==> config.mk <==
export PLATFORM = asap7
export DESIGN_NAME = clk_gen_multi_flat
export DESIGN_NICKNAME = d
export VERILOG_FILES = /design/src/rtl/clk_gen_multi_if.sv /design/src/rtl/clk_gen_multi.sv /design/src/flat_wrapper.sv
export SDC_FILE = /design/constraint.sdc
export NUM_CORES = 1
export LEC_CHECK = 0
export BUFFER_PORTS_ARGS = -buffer_cell BUFx2_ASAP7_75t_R
export CAP_MARGIN = 15
export CORE_ASPECT_RATIO = 2
export CORE_MARGIN = 1
export CORE_UTILIZATION = 30
export CORNER = WC
export DETAILED_ROUTE_END_ITERATION = 8
export HOLD_SLACK_MARGIN = 3.0
export MAX_ROUTING_LAYER = M5
export REMOVE_ABC_BUFFERS = 1
export SLEW_MARGIN = 20
export SYNTH_ARGS = -nofsm -noshare
export SYNTH_HDL_FRONTEND = slang
export SYNTH_SLANG_ARGS = --single-unit
==> constraint.sdc <==
# times in ps, capacitances in fF
create_clock -name clk_board -period 840 [get_ports clk_board]
set_clock_uncertainty 5 [all_clocks]
set_input_delay 42 -clock clk_board [delete_from_list [all_inputs] [get_ports clk_board]]
set_output_delay 42 -clock clk_board [all_outputs]
set_load 0.5 [all_outputs]
==> src/rtl/clk_gen_multi_if.sv <==
`default_nettype none
// +--------------------------------------------------------------------------+
// | clk_gen_multi_if : configuration write channel for clk_gen_multi.        |
// | Rev 1.0 - initial release                                                |
// +--------------------------------------------------------------------------+
interface clk_gen_multi_if #(
  parameter int CH_W      = 4,
  parameter int ACC_WIDTH = 24
);
  logic                 cfg_wr;
  logic [CH_W-1:0]      cfg_ch;
  logic [ACC_WIDTH-1:0] cfg_incr;
  logic                 cfg_ack;
  logic                 cfg_err;

  modport master (output cfg_wr, cfg_ch, cfg_incr, input cfg_ack, cfg_err);
  modport slave  (input cfg_wr, cfg_ch, cfg_incr, output cfg_ack, cfg_err);
endinterface
`default_nettype wire

==> src/rtl/clk_gen_multi.sv <==
`default_nettype none
// +--------------------------------------------------------------------------+
// | clk_gen_multi : multi-channel fractional tick generator (phase accum.)   |
// | Optional macro CLK_GEN_SQUARE_OUT_EN adds the square_out toggle outputs. |
// | Rev 1.0 - initial release                                                |
// +--------------------------------------------------------------------------+
module clk_gen_multi #(
  parameter int BOARD_FREQ = 50000000,
  parameter int OUT_FREQ   = 153600,
  parameter int CHANNELS   = 2,
  parameter int ACC_WIDTH  = 24,
  parameter int OVERSAMPLE = 16,
  parameter int CH_W       = 4
) (
  input  logic                clk_board,
  input  logic                reset,
  input  logic [CHANNELS-1:0] enable,
  clk_gen_multi_if.slave      cfg,
  output logic [CHANNELS-1:0] tick,
  output logic [CHANNELS-1:0] bit_tick
`ifdef CLK_GEN_SQUARE_OUT_EN
  ,
  output logic [CHANNELS-1:0] square_out
`else
  // toggle outputs not built in this configuration
`endif
);

  localparam longint c_def_wide = (longint'(OUT_FREQ) * (longint'(1) << ACC_WIDTH)
                                   + longint'(BOARD_FREQ) / 2) / longint'(BOARD_FREQ);
  localparam logic [ACC_WIDTH-1:0] c_def_incr = c_def_wide[ACC_WIDTH-1:0];
  localparam logic [ACC_WIDTH-1:0] c_half     = {1'b1, {(ACC_WIDTH-1){1'b0}}};
  localparam int                   c_sub_w    = (OVERSAMPLE > 1) ? $clog2(OVERSAMPLE) : 1;
  localparam logic [c_sub_w-1:0]   c_sub_last = c_sub_w'(OVERSAMPLE - 1);
  localparam int                   c_chw1     = CH_W + 1;
  localparam logic [CH_W:0]        c_nch      = c_chw1'(CHANNELS);

  logic                 w_ch_ok;
  logic [ACC_WIDTH-1:0] w_incr_clamped;
  logic                 r_ack;
  logic                 r_err;

  assign w_ch_ok        = ({1'b0, cfg.cfg_ch} < c_nch);
  // Increments above half scale would alias; cap at the board_freq/2 rate.
  assign w_incr_clamped = (cfg.cfg_incr > c_half) ? c_half : cfg.cfg_incr;

  always_ff @(posedge clk_board) begin
    if (!reset) begin
      r_ack <= 1'b0;
      r_err <= 1'b0;
    end else begin
      r_ack <= cfg.cfg_wr && w_ch_ok;
      r_err <= cfg.cfg_wr && !w_ch_ok;
    end
  end

  assign cfg.cfg_ack = r_ack;
  assign cfg.cfg_err = r_err;

  for (genvar i = 0; i < CHANNELS; i++) begin : g_ch
    logic [ACC_WIDTH-1:0] r_acc;
    logic [ACC_WIDTH-1:0] r_incr;
    logic [c_sub_w-1:0]   r_sub;
    logic                 r_tick;
    logic                 r_bit;
    logic [ACC_WIDTH:0]   w_sum;
    logic                 w_hit;

    assign w_sum = {1'b0, r_acc} + {1'b0, r_incr};
    assign w_hit = cfg.cfg_wr && w_ch_ok && (cfg.cfg_ch == CH_W'(i));

    // A write on this channel takes priority over a carry in the same cycle.
    always_ff @(posedge clk_board) begin
      if (!reset) begin
        r_acc  <= '0;
        r_incr <= c_def_incr;
        r_sub  <= '0;
        r_tick <= 1'b0;
        r_bit  <= 1'b0;
      end else if (w_hit) begin
        r_acc  <= '0;
        r_incr <= w_incr_clamped;
        r_sub  <= '0;
        r_tick <= 1'b0;
        r_bit  <= 1'b0;
      end else if (enable[i]) begin
        r_acc  <= w_sum[ACC_WIDTH-1:0];
        r_tick <= w_sum[ACC_WIDTH];
        r_bit  <= w_sum[ACC_WIDTH] && (r_sub == c_sub_last);
        if (w_sum[ACC_WIDTH]) begin
          r_sub <= (r_sub == c_sub_last) ? '0 : r_sub + 1'b1;
        end
      end else begin
        r_tick <= 1'b0;
        r_bit  <= 1'b0;
      end
    end

    assign tick[i]     = r_tick;
    assign bit_tick[i] = r_bit;

`ifdef CLK_GEN_SQUARE_OUT_EN
    logic r_sq;

    always_ff @(posedge clk_board) begin
      if (!reset) begin
        r_sq <= 1'b0;
      end else if (w_hit) begin
        r_sq <= 1'b0;
      end else if (enable[i] && w_sum[ACC_WIDTH]) begin
        r_sq <= ~r_sq;
      end
    end

    assign square_out[i] = r_sq;
`else
    // no toggle flop without the square output
`endif
  end

endmodule
`default_nettype wire

==> src/flat_wrapper.sv <==
// flat-port wrapper written by rule: the top's interface ports become plain ports
module clk_gen_multi_flat 
#(
  parameter int BOARD_FREQ = 50000000,
  parameter int OUT_FREQ   = 153600,
  parameter int CHANNELS   = 2,
  parameter int ACC_WIDTH  = 24,
  parameter int OVERSAMPLE = 16,
  parameter int CH_W       = 4
)
  (clk_board, reset, enable, tick, bit_tick, cfg_cfg_wr, cfg_cfg_ch, cfg_cfg_incr, cfg_cfg_ack, cfg_cfg_err);
  clk_gen_multi_if #(.CH_W(CH_W), .ACC_WIDTH(ACC_WIDTH)) cfg_i ();
  input  logic clk_board;
  input  logic reset;
  input  logic [CHANNELS-1:0] enable;
  output logic [CHANNELS-1:0] tick;
  output logic [CHANNELS-1:0] bit_tick;
  input wire logic [$bits(cfg_i.cfg_wr)-1:0] cfg_cfg_wr;
  input wire logic [$bits(cfg_i.cfg_ch)-1:0] cfg_cfg_ch;
  input wire logic [$bits(cfg_i.cfg_incr)-1:0] cfg_cfg_incr;
  output wire logic [$bits(cfg_i.cfg_ack)-1:0] cfg_cfg_ack;
  output wire logic [$bits(cfg_i.cfg_err)-1:0] cfg_cfg_err;
  assign cfg_i.cfg_wr = cfg_cfg_wr;
  assign cfg_i.cfg_ch = cfg_cfg_ch;
  assign cfg_i.cfg_incr = cfg_cfg_incr;
  assign cfg_cfg_ack = cfg_i.cfg_ack;
  assign cfg_cfg_err = cfg_i.cfg_err;
  clk_gen_multi #(.BOARD_FREQ(BOARD_FREQ), .OUT_FREQ(OUT_FREQ), .CHANNELS(CHANNELS), .ACC_WIDTH(ACC_WIDTH), .OVERSAMPLE(OVERSAMPLE), .CH_W(CH_W)) u_core (.clk_board(clk_board), .reset(reset), .enable(enable), .cfg(cfg_i), .tick(tick), .bit_tick(bit_tick));
endmodule
# After elaboration in Yosys (flattened, before gate mapping)
# Index checks and enable logic that the tools add are counted.
totals:
  reg_bits: 110
  inputBits: 33
  output_inout_bits: 6
  word_cells: 41
classes:
  n_addsub: 4
  magnitude_cmp: 2
  n_eq_ne: 3
  n_mux: 3
  bitwise: 3
  reduce_logical: 14
op_table:
  columns: ["operator", "n"]
  rows:
  - ["24-bit by 24-bit adder with 25-bit output", 2]
  - ["24-bit greater-than comparator (second input constant)", 1]
  - ["24-bit 2-to-1 mux", 1]
  - ["4-bit by 1-bit adder with 4-bit output (second input constant)", 2]
  - ["4-bit equality test (second input constant)", 2]
  - ["4-bit 2-to-1 mux", 2]
  - ["1-bit logical AND", 6]
  - ["3-bit OR reduction", 2]
  - ["4-bit by 1-bit equality test with 1-bit output (second input constant)", 1]
  - ["4-bit zero test", 1]
  - ["4-bit by 2-bit < comparator with 1-bit output (second input constant)", 1]
  - ["2-bit AND reduction", 2]
  - ["2-bit OR reduction", 2]
  - ["1-bit inverter", 3]
  - ["1-bit zero test", 1]

# Logic depth before layout (Yosys ltp)
# Gate-level depths: netlist of the first run.
depth:
  word_depth: 4
  ltp_mapped: 11
  ltp_nobuf: 10

# Least setup slack after synthesis of the first run
# Ideal clock, no wire load.
synth_path:
  path_kind: "reg-to-reg"
  startpoint: "register u_core.g_ch[1].r_incr[0]"
  endpoint: "register u_core.g_ch[1].r_sub[2]"
  arrival_time_ps: 547.0
  t_required_ps: 805.9
  setup_slack_ps: 258.9
  stages_incl_launch_ff: 12
  period_less_slack_ps: 581.1
  path_cell_list: "DFFHQNx1 NOR2x1 FAx1 MAJx2 MAJx2 NOR3x1 OA21x2 AO21x2 AO33x2 BUFx6f NAND2x1 AND3x2"
synth_via:
  elab_chain_len: 2
synth_rtl:
  columns: ["item", "line", "rtl"]
  rows:
  - ["from (decl)", "clk_gen_multi.sv:62", "logic [ACC_WIDTH-1:0] r_incr;"]
  - ["from (signal assigned)", "clk_gen_multi.sv:76", "r_incr <= c_def_incr;"]
  - ["from (signal assigned)", "clk_gen_multi.sv:82", "r_incr <= w_incr_clamped;"]
  - ["24-bit by 24-bit adder with 25-bit output", "clk_gen_multi.sv:69", "assign w_sum = {1'b0, r_acc} + {1'b0, r_incr};"]
  - ["2-bit AND reduction (no line)", null, null]
  - ["to (signal assigned)", "clk_gen_multi.sv:91", "r_sub <= (r_sub == c_sub_last) ? '0 : r_sub + 1'b1;"]
  - ["to (decl)", "clk_gen_multi.sv:63", "logic [c_sub_w-1:0] r_sub;"]
# No other way between the ends.
# A chain may end at the register's enable or synchronous reset.

# Final worst setup path of the first run
# Same ends and word-level chain as after synthesis.

==> results of run 1 <==
sequential cells by signal, summed over array words and instances, names as in the netlist:
register,flops
u_core.g_ch.r_sub,8
u_core.g_ch.r_incr,48
u_core.cfg.cfg_err,1
u_core.g_ch.r_bit,2
u_core.cfg.cfg_ack,1
u_core.g_ch.r_acc,48
u_core.g_ch.r_tick,2
worst max-delay path by stage:
stage / end / slack (ps) / cells after the start
global placement: u_core.g_ch[1].r_incr[2]$_SDFFE_PN1P_ / 230 / 8
CTS: u_core.g_ch[1].r_sub[2]$_SDFFE_PP0P_ / 221 / 10
finish: u_core.g_ch[1].r_sub[2]$_SDFFE_PP0P_ / 216 / 10
global route: u_core.g_ch[1].r_sub[2]$_SDFFE_PP0P_ / 203 / 10
floorplan: u_core.g_ch[1].r_sub[2]$_SDFFE_PP0P_ / 265 / 10
detailed placement: u_core.g_ch[1].r_sub[2]$_SDFFE_PP0P_ / 224 / 10
Yosys cell counts (27+ instances only):
cell      number
DFFHQNx1     110
AND2x2        81
BUFx2         81
INVx1         71
NAND2x1       49
XOR2x2        47
OA21x2        45
AO21x1        43
AND3x1        41
OR2x2         38
AO32x1        35
OAI21x1       35
XNOR2x2       31
MAJx2         29
AOI21x1       27
logic make-up (layout without fill, tap and decap cells):
family	Yosys count	after routing	synth area share, %
DFF	110	110	26.8
and+or+nand+nor	285	285	21.7
buffers and inverters	168	160	8.81
adders and majority gates	31	31	3.52
AOI/OAI and AO/OA	267	267	27.4
xor gates and xnor gates	87	87	11.8
placed cells by master, fill, tap and decap left out, drive strengths merged, types with 5 or more instances in the layout:
| cell type | n |
|---|---|
| AOI21 | 27 |
| AO211 | 6 |
| MAJ | 29 |
| AO32 | 35 |
| OAI21 | 35 |
| XOR2 | 47 |
| AOI22 | 15 |
| AND4 | 12 |
| NOR2 | 18 |
| AND3 | 43 |
| AO31 | 5 |
| BUF | 88 |
| AO21 | 45 |
| OA22 | 5 |
| OR3 | 21 |
| XNOR2 | 40 |
| NAND2 | 49 |
| OA21 | 45 |
| AND2 | 83 |
| OA211 | 16 |
| DFFHQN | 110 |
| OR2 | 38 |
| INV | 72 |
| AOI211 | 17 |
| OR4 | 9 |
critical path, stage by stage (launching register included):
cell and delay, ps:
DFFHQNx1 107, NOR2x1 36, FAx1 54, MAJx2 50
MAJx2 43, NOR3x1 37, OA21x2 52, AO21x2 54
AO33x2 83, NAND2x1 33, AND3x2 45
cell type report:
class | count | area share [%]
clock buffers | 15 | 2.51
multi-input cells | 670 | 60.7
flip-flops and latches | 110 | 25.2
well taps | 208 | 4.77
repair buffers | 73 | 4.20
clock inverters | 1 | 0.0803
inverters | 71 | 2.44
metal layers:
metal / GRT usage (%) / vias to the layer above
M1: - / 3221
M2: 10.4 / 4394
M3: 16.4 / 224
M4: 0.784 / 50
M5: 2.07 / 0
M6: - / 0
M7: - / -
power by group:
group          total [W]  internal, W  switching [W]
sequential      0.000134     0.000127     0.00000654
combinational  0.0000525    0.0000266      0.0000247
clock           0.000106    0.0000615      0.0000441
stage by stage:
stage          hold WS, ps  setup slack, ps  utilization [%]  cell area (sq um)
3_5_place_dp          69.8              224             30.8                122
2_1_floorplan         39.9              265                -                112
5_1_grt               5.04              203             32.1                127
6_report              5.05              216             32.1                127
3_3_place_gp          69.0              230             30.8                122
4_1_cts               3.94              221             32.1                127
==> metrics, run 1 <==
Worst Hold Path Cells=3; top cells by area, synth=DFFHQNx1 (27%), XOR2x2 (6.3%), AND2x2 (5.9%), BUFx2 (4.9%), XNOR2x2 (4.2%); CP Capture Type=flip-flop; yosys warns=1; global-route wire length before repair=3.89 mm; CP Class=flip-flop to flip-flop; maximum operating frequency=1600 MHz; Async S/R FF share, synth=0%; wirelength, routed=2.51 mm; CTS Buf Count=9; Final ANT Viol Nets=0; number of global-route vias before repair=7,655; diode count=0; M4 wire len=90 microns; hpwl dp=1.99 mm; Filler cells=1,827; Die Ht=30.3 microns; Crit Path Max Fanout=6; remaining global-route overflow=0; Worst-path clk slew=34 ps; Site Rows=104; Nets=970; Design Power=0.000292 W; max layer used=M5; ys flop type=DFFHQNx1; share of the synthesized area in the top cell type=26.8%; fin cells=1,148; die area=488 sq um; footprint of the multi-input gates=77.2 sq um; Max IR drop VDD=0.00113 V; Synth Area per Inst=0.126 sq um; Die X=16.1 microns; Root Buffer=BUFx8; storage element area=32.1 sq um; Reg2Reg Depth=10; M2 wire length=766 microns; Tightest Pin Transition=210 ps; postcts setup bufs=0; share of cells above drive strength 1=43.1%; DRT Pass-1 Iters=4; total track usage=8.19%; Via density=6.87; WL per Instance=2.18 microns; Startpoint Class=flip-flop; Max Slew Vio Count=0; start point of the critical path=u_core.g_ch[1].r_incr[0]$_SDFFE_PN0P_; area grow syn2layout=6.05%; Arr. time, crit path=680 ps; Hold Path Class=input port to flip-flop; Worst Path Required=897 ps; H-tree depth=3; Final Hold Vio Count=0; TritonCTS Sinks=110; worst skew pair latency=84 ps; Initial Utilization=30.3%; # setup viols final=0; drc violations=0; Max clock buf depth=2; Reg-to-Reg End=u_core.g_ch[1].r_sub[2]$_SDFFE_PP0P_; Yosys reg bits=110; static leakage=1630 nW; max-cap violation count=0; largest net degree at the start of global routing=33; number of distinct library cells after synthesis=47; Ports=39; post-synth top area cell=DFFHQNx1; Tcrit/Tclk final=74.3%; hold-fix buffers at CTS=27; reg-to-reg startpoint=u_core.g_ch[1].r_incr[0]$_SDFFE_PN0P_; cell count after placement=1,105; Slew HR=34.4%; Worst R2R Setup Slack=216 ps; post-synthesis sequential area ratio=26.8%; wire length on M3=1.56 mm; Post-Syn Instances=948; CTS tree=built; input/output buffers=38; routability cong.=0.562; core area=396 sq um; crit path time final=624 ps; Worst Hold Launch=cfg_cfg_incr[4]; PwrDens=2300 nW/um^2; via count=7,889; PostCTS Resize Cnt=0; Syn Std Cell Area=120 sq um; setup tns final=0 ps; drt initial violations=138; status=finished, final reports clean; Hold EP=u_core.g_ch[0].r_incr[4]$_SDFFE_PN1P_; RSZ-0062 raised after global routing=no
No activity file was read; power rests on OpenSTA's default activity.
==> run 2, diff against run 1 <==
==> constraint.sdc (replaced) <==
# times in ps, capacitances in fF
create_clock -name clk_board -period 620 [get_ports clk_board]
set_clock_uncertainty 5 [all_clocks]
set_input_delay 31 -clock clk_board [delete_from_list [all_inputs] [get_ports clk_board]]
set_output_delay 31 -clock clk_board [all_outputs]
set_load 0.5 [all_outputs]
==> run 2 against run 1 <==
Net effect: utilization up 0.38 points; via count up 1.6%; combinational power up 39%; die area unchanged; design area up 1.2%; total power up 27%; sequential power up 34%; critical path type unchanged.
==> metrics, run 2 (synthesis gave the netlist of run 1 again) <==
status=finished, final reports clean (unchanged); cell-internal power=0.000259 W (was 0.000215 W); Max IR drop VDD=0.00127 V (was 0.00113 V); via count=8,014 (was 7,889); CTS Buf Count=9 (unchanged); Hold EP=u_core.g_ch[1].r_incr[7]$_SDFFE_PN0P_ (was u_core.g_ch[0].r_incr[4]$_SDFFE_PN1P_); drt initial violations=191 (was 138); global-route wire length before repair=3.94 mm (was 3.89 mm); Startpoint Class=flip-flop (unchanged); largest net degree at the start of global routing=34 (was 33); static leakage=1650 nW (was 1630 nW); worst skew pair latency=85 ps (was 84 ps); Initial Utilization=30.3% (unchanged); CTS tree=built (unchanged); Final ANT Viol Nets=0 (unchanged); Tcrit/Tclk final=95.8% (was 74.3%); Nets=995 (was 970); max-cap violation count=0 (unchanged); Tightest Pin Transition=208 ps (was 210 ps); Worst R2R Setup Slack=26 ps (was 216 ps); area grow syn2layout=7.30% (was 6.05%); TritonCTS Sinks=110 (unchanged); crit path time final=594 ps (was 624 ps); PwrDens=2880 nW/um^2 (was 2300 nW/um^2); gr busiest metal=M3 (unchanged); Filler cells=1,857 (was 1,827); # setup viols final=0 (unchanged); Setup WS pre-CTS=15.4 ps (was 224 ps); Final Cell Area=129 sq um (was 127 sq um); Slew HR=34.9% (was 34.4%); storage element area=32.1 sq um (unchanged); maximum operating frequency=1680 MHz (was 1600 MHz); biggest regs=u_core.g_ch.r_acc x48, u_core.g_ch.r_incr x48, u_core.g_ch.r_sub x8 (unchanged); Worst-path clk slew=34 ps (about the same); WP depth=10 (unchanged); CP Cell Sequence=INVx1 > FAx1 > MAJx2 > OA211x2 > OA33x2 > OAI21x1 > AO211x2 > AND4x1 > XNOR2x2 > AND2x4 (was NOR2x1 > FAx1 > MAJx2 > MAJx2 > NOR3x1 > OA21x2 > AO21x2 > AO33x2 > NAND2x1 > AND3x2); wirelength, routed=2.57 mm (was 2.51 mm); delay-heaviest family, CP=compound AO/OA/AOI/OAI gates (unchanged); drc violations=0 (unchanged); CP bufs+invs=1 (was 0); Final Hold Vio Count=0 (unchanged); M4 Usage GRT=0.760% (was 0.784%); share of cells above drive strength 1=44.6% (was 43.1%); Sw Share=29.5% (was 25.8%); Design Power=0.000370 W (was 0.000292 W); slowest stage delay, CP=90 ps (was 107 ps); Arr. time, crit path=669 ps (was 680 ps); Worst Hold Path Cells=3 (unchanged); Clk pwr share=31.5% (was 36.2%); Final WS setup=25.9 ps (was 216 ps); Via density=6.83 (was 6.87); Reg2Reg Depth=10 (unchanged); RSZ-0062 raised after global routing=no (unchanged); number of global-route vias before repair=7,649 (was 7,655); Die Ht=30.3 microns (unchanged); core area=396 sq um (unchanged); routability cong.=0.568 (was 0.562); reg-to-reg startpoint=u_core.g_ch[0].r_acc[1]$_SDFFE_PP0P_ (was u_core.g_ch[1].r_incr[0]$_SDFFE_PN0P_); GRT M3 Usage=16.9% (was 16.4%); DRT Pass-1 Iters=4 (unchanged); footprint of the multi-input gates=77.2 sq um (unchanged); most common cell after layout, fill and taps aside=DFFHQNx1 (unchanged); Max clock buf depth=2 (unchanged); placed cell areas=123 sq um (was 122 sq um); WL per Instance=2.19 microns (was 2.18 microns); fin util=32.5% (was 32.1%); diode count=0 (unchanged); Max Slew Vio Count=0 (unchanged); CP Class=flip-flop to flip-flop (unchanged); GR Util M2=10.5% (was 10.4%); Die X=16.1 microns (unchanged); hpwl dp=2.04 mm (was 1.99 mm); input/output buffers=38 (unchanged); remaining global-route overflow=0 (unchanged); Worst Path Required=695 ps (was 897 ps); Seq pwr share=48.7% (was 45.9%); Root Buffer=BUFx8 (unchanged); Site Rows=104 (unchanged); Crit Path Max Fanout=4 (was 6); CP Capture Type=flip-flop (unchanged); total track usage=8.30% (was 8.19%); Hold Path Class=input port to flip-flop (unchanged); Ports=39 (unchanged); Worst Hold Launch=cfg_cfg_incr[7] (was cfg_cfg_incr[4]); Reg-to-Reg End=u_core.g_ch[0].r_sub[3]$_SDFFE_PP0P_ (was u_core.g_ch[1].r_sub[2]$_SDFFE_PP0P_); die area=488 sq um (unchanged); H-tree depth=3 (unchanged); Comb power frac=19.7% (was 18.0%); setup tns final=0 ps (unchanged); NetSw=0.000109 W (was 0.0000753 W); Critical-path top delay cell=DFFHQNx1 (unchanged); commonest cells after routing, fill and taps aside=DFFHQNx1 (110), BUFx2 (96), AND2x2 (81), INVx1 (71), NAND2x1 (49) (was DFFHQNx1 (110), AND2x2 (81), BUFx2 (73), INVx1 (71), NAND2x1 (49))
-- run 2: cell types whose count changed in the layout (fill, tap and decap cells not counted), sizes merged --
cell / before / now
BUF: 88 / 108
INV: 72 / 75
CKINVDC: 0 / 2
-- run 2: how the worst max path moves through the flow --
stage,from,end,slack (ps)
6_report,u_core.g_ch[0].r_acc[1]$_SDFFE_PP0P_,u_core.g_ch[0].r_sub[3]$_SDFFE_PP0P_,26
5_1_grt,u_core.g_ch[1].r_incr[1]$_SDFFE_PN0P_,u_core.g_ch[1].r_sub[2]$_SDFFE_PP0P_,4
4_1_cts,u_core.g_ch[1].r_acc[1]$_SDFFE_PP0P_,u_core.g_ch[1].r_sub[2]$_SDFFE_PP0P_,13
3_5_place_dp,u_core.g_ch[1].r_acc[1]$_SDFFE_PP0P_,u_core.g_ch[1].r_sub[2]$_SDFFE_PP0P_,15
3_3_place_gp,u_core.g_ch[1].r_acc[1]$_SDFFE_PP0P_,u_core.g_ch[1].r_sub[2]$_SDFFE_PP0P_,16
2_1_floorplan,u_core.g_ch[1].r_incr[0]$_SDFFE_PN0P_,u_core.g_ch[1].r_sub[2]$_SDFFE_PP0P_,45
-- run 2: layout make-up --
class | count | area share (%)
Clock buffer | 10 | 1.38
Clock inverter | 6 | 0.873
Inverter | 71 | 2.42
Multi-Input combinational cell | 670 | 60.0
Sequential cell | 110 | 25.0
Tap cell | 208 | 4.72
Timing Repair Buffer | 98 | 5.63
-- run 2: per-stage QoR --
stage | hold slack, ps | std cells
after floorplan | 28.9 | 851
after detailed placement | 58.2 | 1125
after global placement | 58.3 | 1125
after global routing | 4.06 | 1173
final | 8.06 | 1173
after CTS | 3.42 | 1171
-- run 2: worst min-delay path, cell delays in order --
cell	delay [ps]
BUFx2	25
BUFx2	31
AO32x1	34
-- run 2: layer usage --
metal,routed length [microns],share of wire [%]
M6,0,0
M5,70,2.7
M4,73,2.8
M7,0,0
M3,1630,63
M2,795,31
-- run 2: power by group through the flow --
stage	logic (W)	clock network, W	registers (W)
floorplan	0.0000550	0	0.000187
global placement	0.0000701	0	0.000187
detailed placement	0.0000705	0	0.000187
CTS	0.0000733	0.000120	0.000180
global route	0.0000764	0.000124	0.000181
finish	0.0000731	0.000117	0.000180
-- run 2: what timing repair did --
action                                  4_1_cts  5_1_grt
hold buffers                                 30        1
endpoints found under the setup margin        0        2
endpoints found under the hold margin        50        1
setup buffers                                 0        1
resized for setup                             0        0
==> run 3, diff against run 2 <==
==> constraint.sdc (replaced) <==
# times in ps, capacitances in fF
create_clock -name clk_board -period 607 [get_ports clk_board]
set_clock_uncertainty 5 [all_clocks]
set_input_delay 30.35 -clock clk_board [delete_from_list [all_inputs] [get_ports clk_board]]
set_output_delay 30.35 -clock clk_board [all_outputs]
set_load 0.5 [all_outputs]
==> run 3 against run 2 <==
Net effect: register-to-register slack lost 11 ps; maximum frequency up 0.35%; hold slack better by 0.60 ps; die area is the same; count of clock-buffer cells in the layout up 4; utilization up 0.25 points; clock power grew 21%; critical path depth is the same; first-iteration DRC count shrank 6.8%; sequential power increased by 2%; design area rose by 0.77%; critical path type unchanged; critical endpoint unchanged.
==> metrics, run 3 (synthesis gave the netlist of run 1 again) <==
status=finished, final reports clean (unchanged); core area=396 sq um (unchanged); Site Rows=104 (unchanged); placed cell areas=124 sq um (was 123 sq um); crit path time final=592 ps (was 594 ps); setup tns final=0 ps (unchanged); Final WS setup=14.9 ps (was 25.9 ps); Startpoint Class=flip-flop (unchanged); Final ANT Viol Nets=0 (unchanged); drt initial violations=178 (was 191); global-route wire length before repair=4.02 mm (was 3.94 mm); static leakage=1670 nW (was 1650 nW); PwrDens=3100 nW/um^2 (was 2880 nW/um^2); Setup WS pre-CTS=16.5 ps (was 15.4 ps); input/output buffers=38 (unchanged); max-cap violation count=0 (unchanged); Filler cells=1,859 (was 1,857); Initial Utilization=30.3% (unchanged); die area=488 sq um (unchanged); largest net degree at the start of global routing=34 (unchanged); Arr. time, crit path=668 ps (was 669 ps); Worst Path Required=683 ps (was 695 ps); Max Slew Vio Count=0 (unchanged); Final Hold Vio Count=0 (unchanged); RSZ-0062 raised after global routing=no (unchanged); storage element area=32.1 sq um (unchanged); Nets=1,004 (was 995); routability cong.=0.553 (was 0.568); Via density=6.81 (was 6.83); drc violations=0 (unchanged); Tightest Pin Transition=225 ps (was 208 ps); TritonCTS Sinks=110 (unchanged); CTS tree=built (unchanged); M2 wire length=807 microns (was 795 microns); Slew HR=29.7% (was 34.9%); Final Cell Area=130 sq um (was 129 sq um); CP Capture Type=flip-flop (unchanged); Ports=39 (unchanged); Die Ht=30.3 microns (unchanged); Die X=16.1 microns (unchanged); wire length on M3=1.64 mm (was 1.63 mm); via count=8,051 (was 8,014); CTS Buf Count=9 (unchanged); number of global-route vias before repair=7,830 (was 7,649); area grow syn2layout=8.13% (was 7.30%); wirelength, routed=2.62 mm (was 2.57 mm); maximum operating frequency=1690 MHz (was 1680 MHz); total track usage=8.54% (was 8.30%); share of cells above drive strength 1=45.2% (was 44.6%); Tcrit/Tclk final=97.5% (was 95.8%); Max clock buf depth=2 (unchanged); most common cell after layout, fill and taps aside=DFFHQNx1 (unchanged); Worst-path clk slew=32 ps (was 34 ps); worst skew pair latency=85 ps (about the same); # setup viols final=0 (unchanged); biggest regs=u_core.g_ch.r_acc x48, u_core.g_ch.r_incr x48, u_core.g_ch.r_sub x8 (unchanged); WL per Instance=2.21 microns (was 2.19 microns); Root Buffer=BUFx8 (unchanged); M4 wire len=79 microns (was 73 microns); footprint of the multi-input gates=77.3 sq um (was 77.2 sq um); remaining global-route overflow=0 (unchanged); Max IR drop VDD=0.00117 V (was 0.00127 V); Crit Path Max Fanout=4 (unchanged); hpwl dp=2.08 mm (was 2.04 mm); H-tree depth=3 (unchanged); diode count=0 (unchanged); commonest cells after routing, fill and taps aside=DFFHQNx1 (110), BUFx2 (106), AND2x2 (81), INVx1 (71), NAND2x1 (49) (was DFFHQNx1 (110), BUFx2 (96), AND2x2 (81), INVx1 (71), NAND2x1 (49)); CP Class=flip-flop to flip-flop (unchanged); Hold Path Class=input port to flip-flop (unchanged); DRT Pass-1 Iters=4 (unchanged)
==> run 3: changes by cell type in the layout (fill, tap and decap cells not counted), sizes merged <==
| cell | delta |
|---|---|
| INV | -2 |
| BUF | +13 |
| CKINVDC | -2 |
==> run 3: stage by stage <==
step,util (%),cells,power [W],hold WS [ps]
after global routing,32.7,1182,0.000412,3.63
after CTS,32.7,1180,0.000403,3.06
after global placement,31.3,1133,0.000263,57.4
after floorplan,-,851,0.000247,28.2
after detailed placement,31.3,1133,0.000264,58.4
final,32.7,1182,0.000401,8.66
==> run 3: cell type report <==
| class | count | area share (%) |
|---|---|---|
| clock inverters | 2 | 0.113 |
| repair buffers | 107 | 6.08 |
| well taps | 208 | 4.68 |
| multi-input cells | 670 | 59.7 |
| clock buffers | 14 | 2.30 |
| flip-flops and latches | 110 | 24.8 |
| inverters | 71 | 2.40 |
==> run 3: repair_timing <==
item,in CTS,in global routing
hold buffers,31,1
hold endpoints to repair,50,1
endpoints found under the setup margin,0,1
gates resized for setup,0,1
setup buffers,0,1
==> run 3: path summary, 6_finish.rpt <==
check                                                               to  slack, ps                                    from  depth (start not counted)
worst max-delay path              u_core.g_ch[0].r_sub[3]$_SDFFE_PP0P_         15    u_core.g_ch[0].r_acc[1]$_SDFFE_PP0P_                         10
worst min-delay path            u_core.g_ch[1].r_incr[12]$_SDFFE_PN0P_          9                        cfg_cfg_incr[12]                          3
worst max register to register    u_core.g_ch[0].r_sub[3]$_SDFFE_PP0P_         15    u_core.g_ch[0].r_acc[1]$_SDFFE_PP0P_                         10
worst min register to register  u_core.g_ch[0].r_incr[11]$_SDFFE_PN1P_         90  u_core.g_ch[0].r_incr[11]$_SDFFE_PN1P_                          1
==> run 3: layer usage <==
metal	track usage, %	share of wire (%)	vias to the layer above
M7	-	0	-
M6	-	0	0
M5	2.27	3.6	0
M4	0.904	3.0	51
M3	16.9	63	202
M2	10.9	31	4512
M1	-	-	3286
==> run 3: critical path: stages, from the launching register on <==
cell and delay [ps]:
DFFHQNx1 90, INVx1 36, FAx1 47, MAJx2 55, OA211x2 58, OA33x2 68, OAI21x1 23, AO211x2 50
AND4x1 63, XNOR2x2 62, AND2x4 28
==> run 3: report_power, final <==
part	internal [W]	switching, W	total (W)
registers	0.000176	0.00000798	0.000184
clock network	0.0000795	0.0000613	0.000141
logic	0.0000383	0.0000365	0.0000761
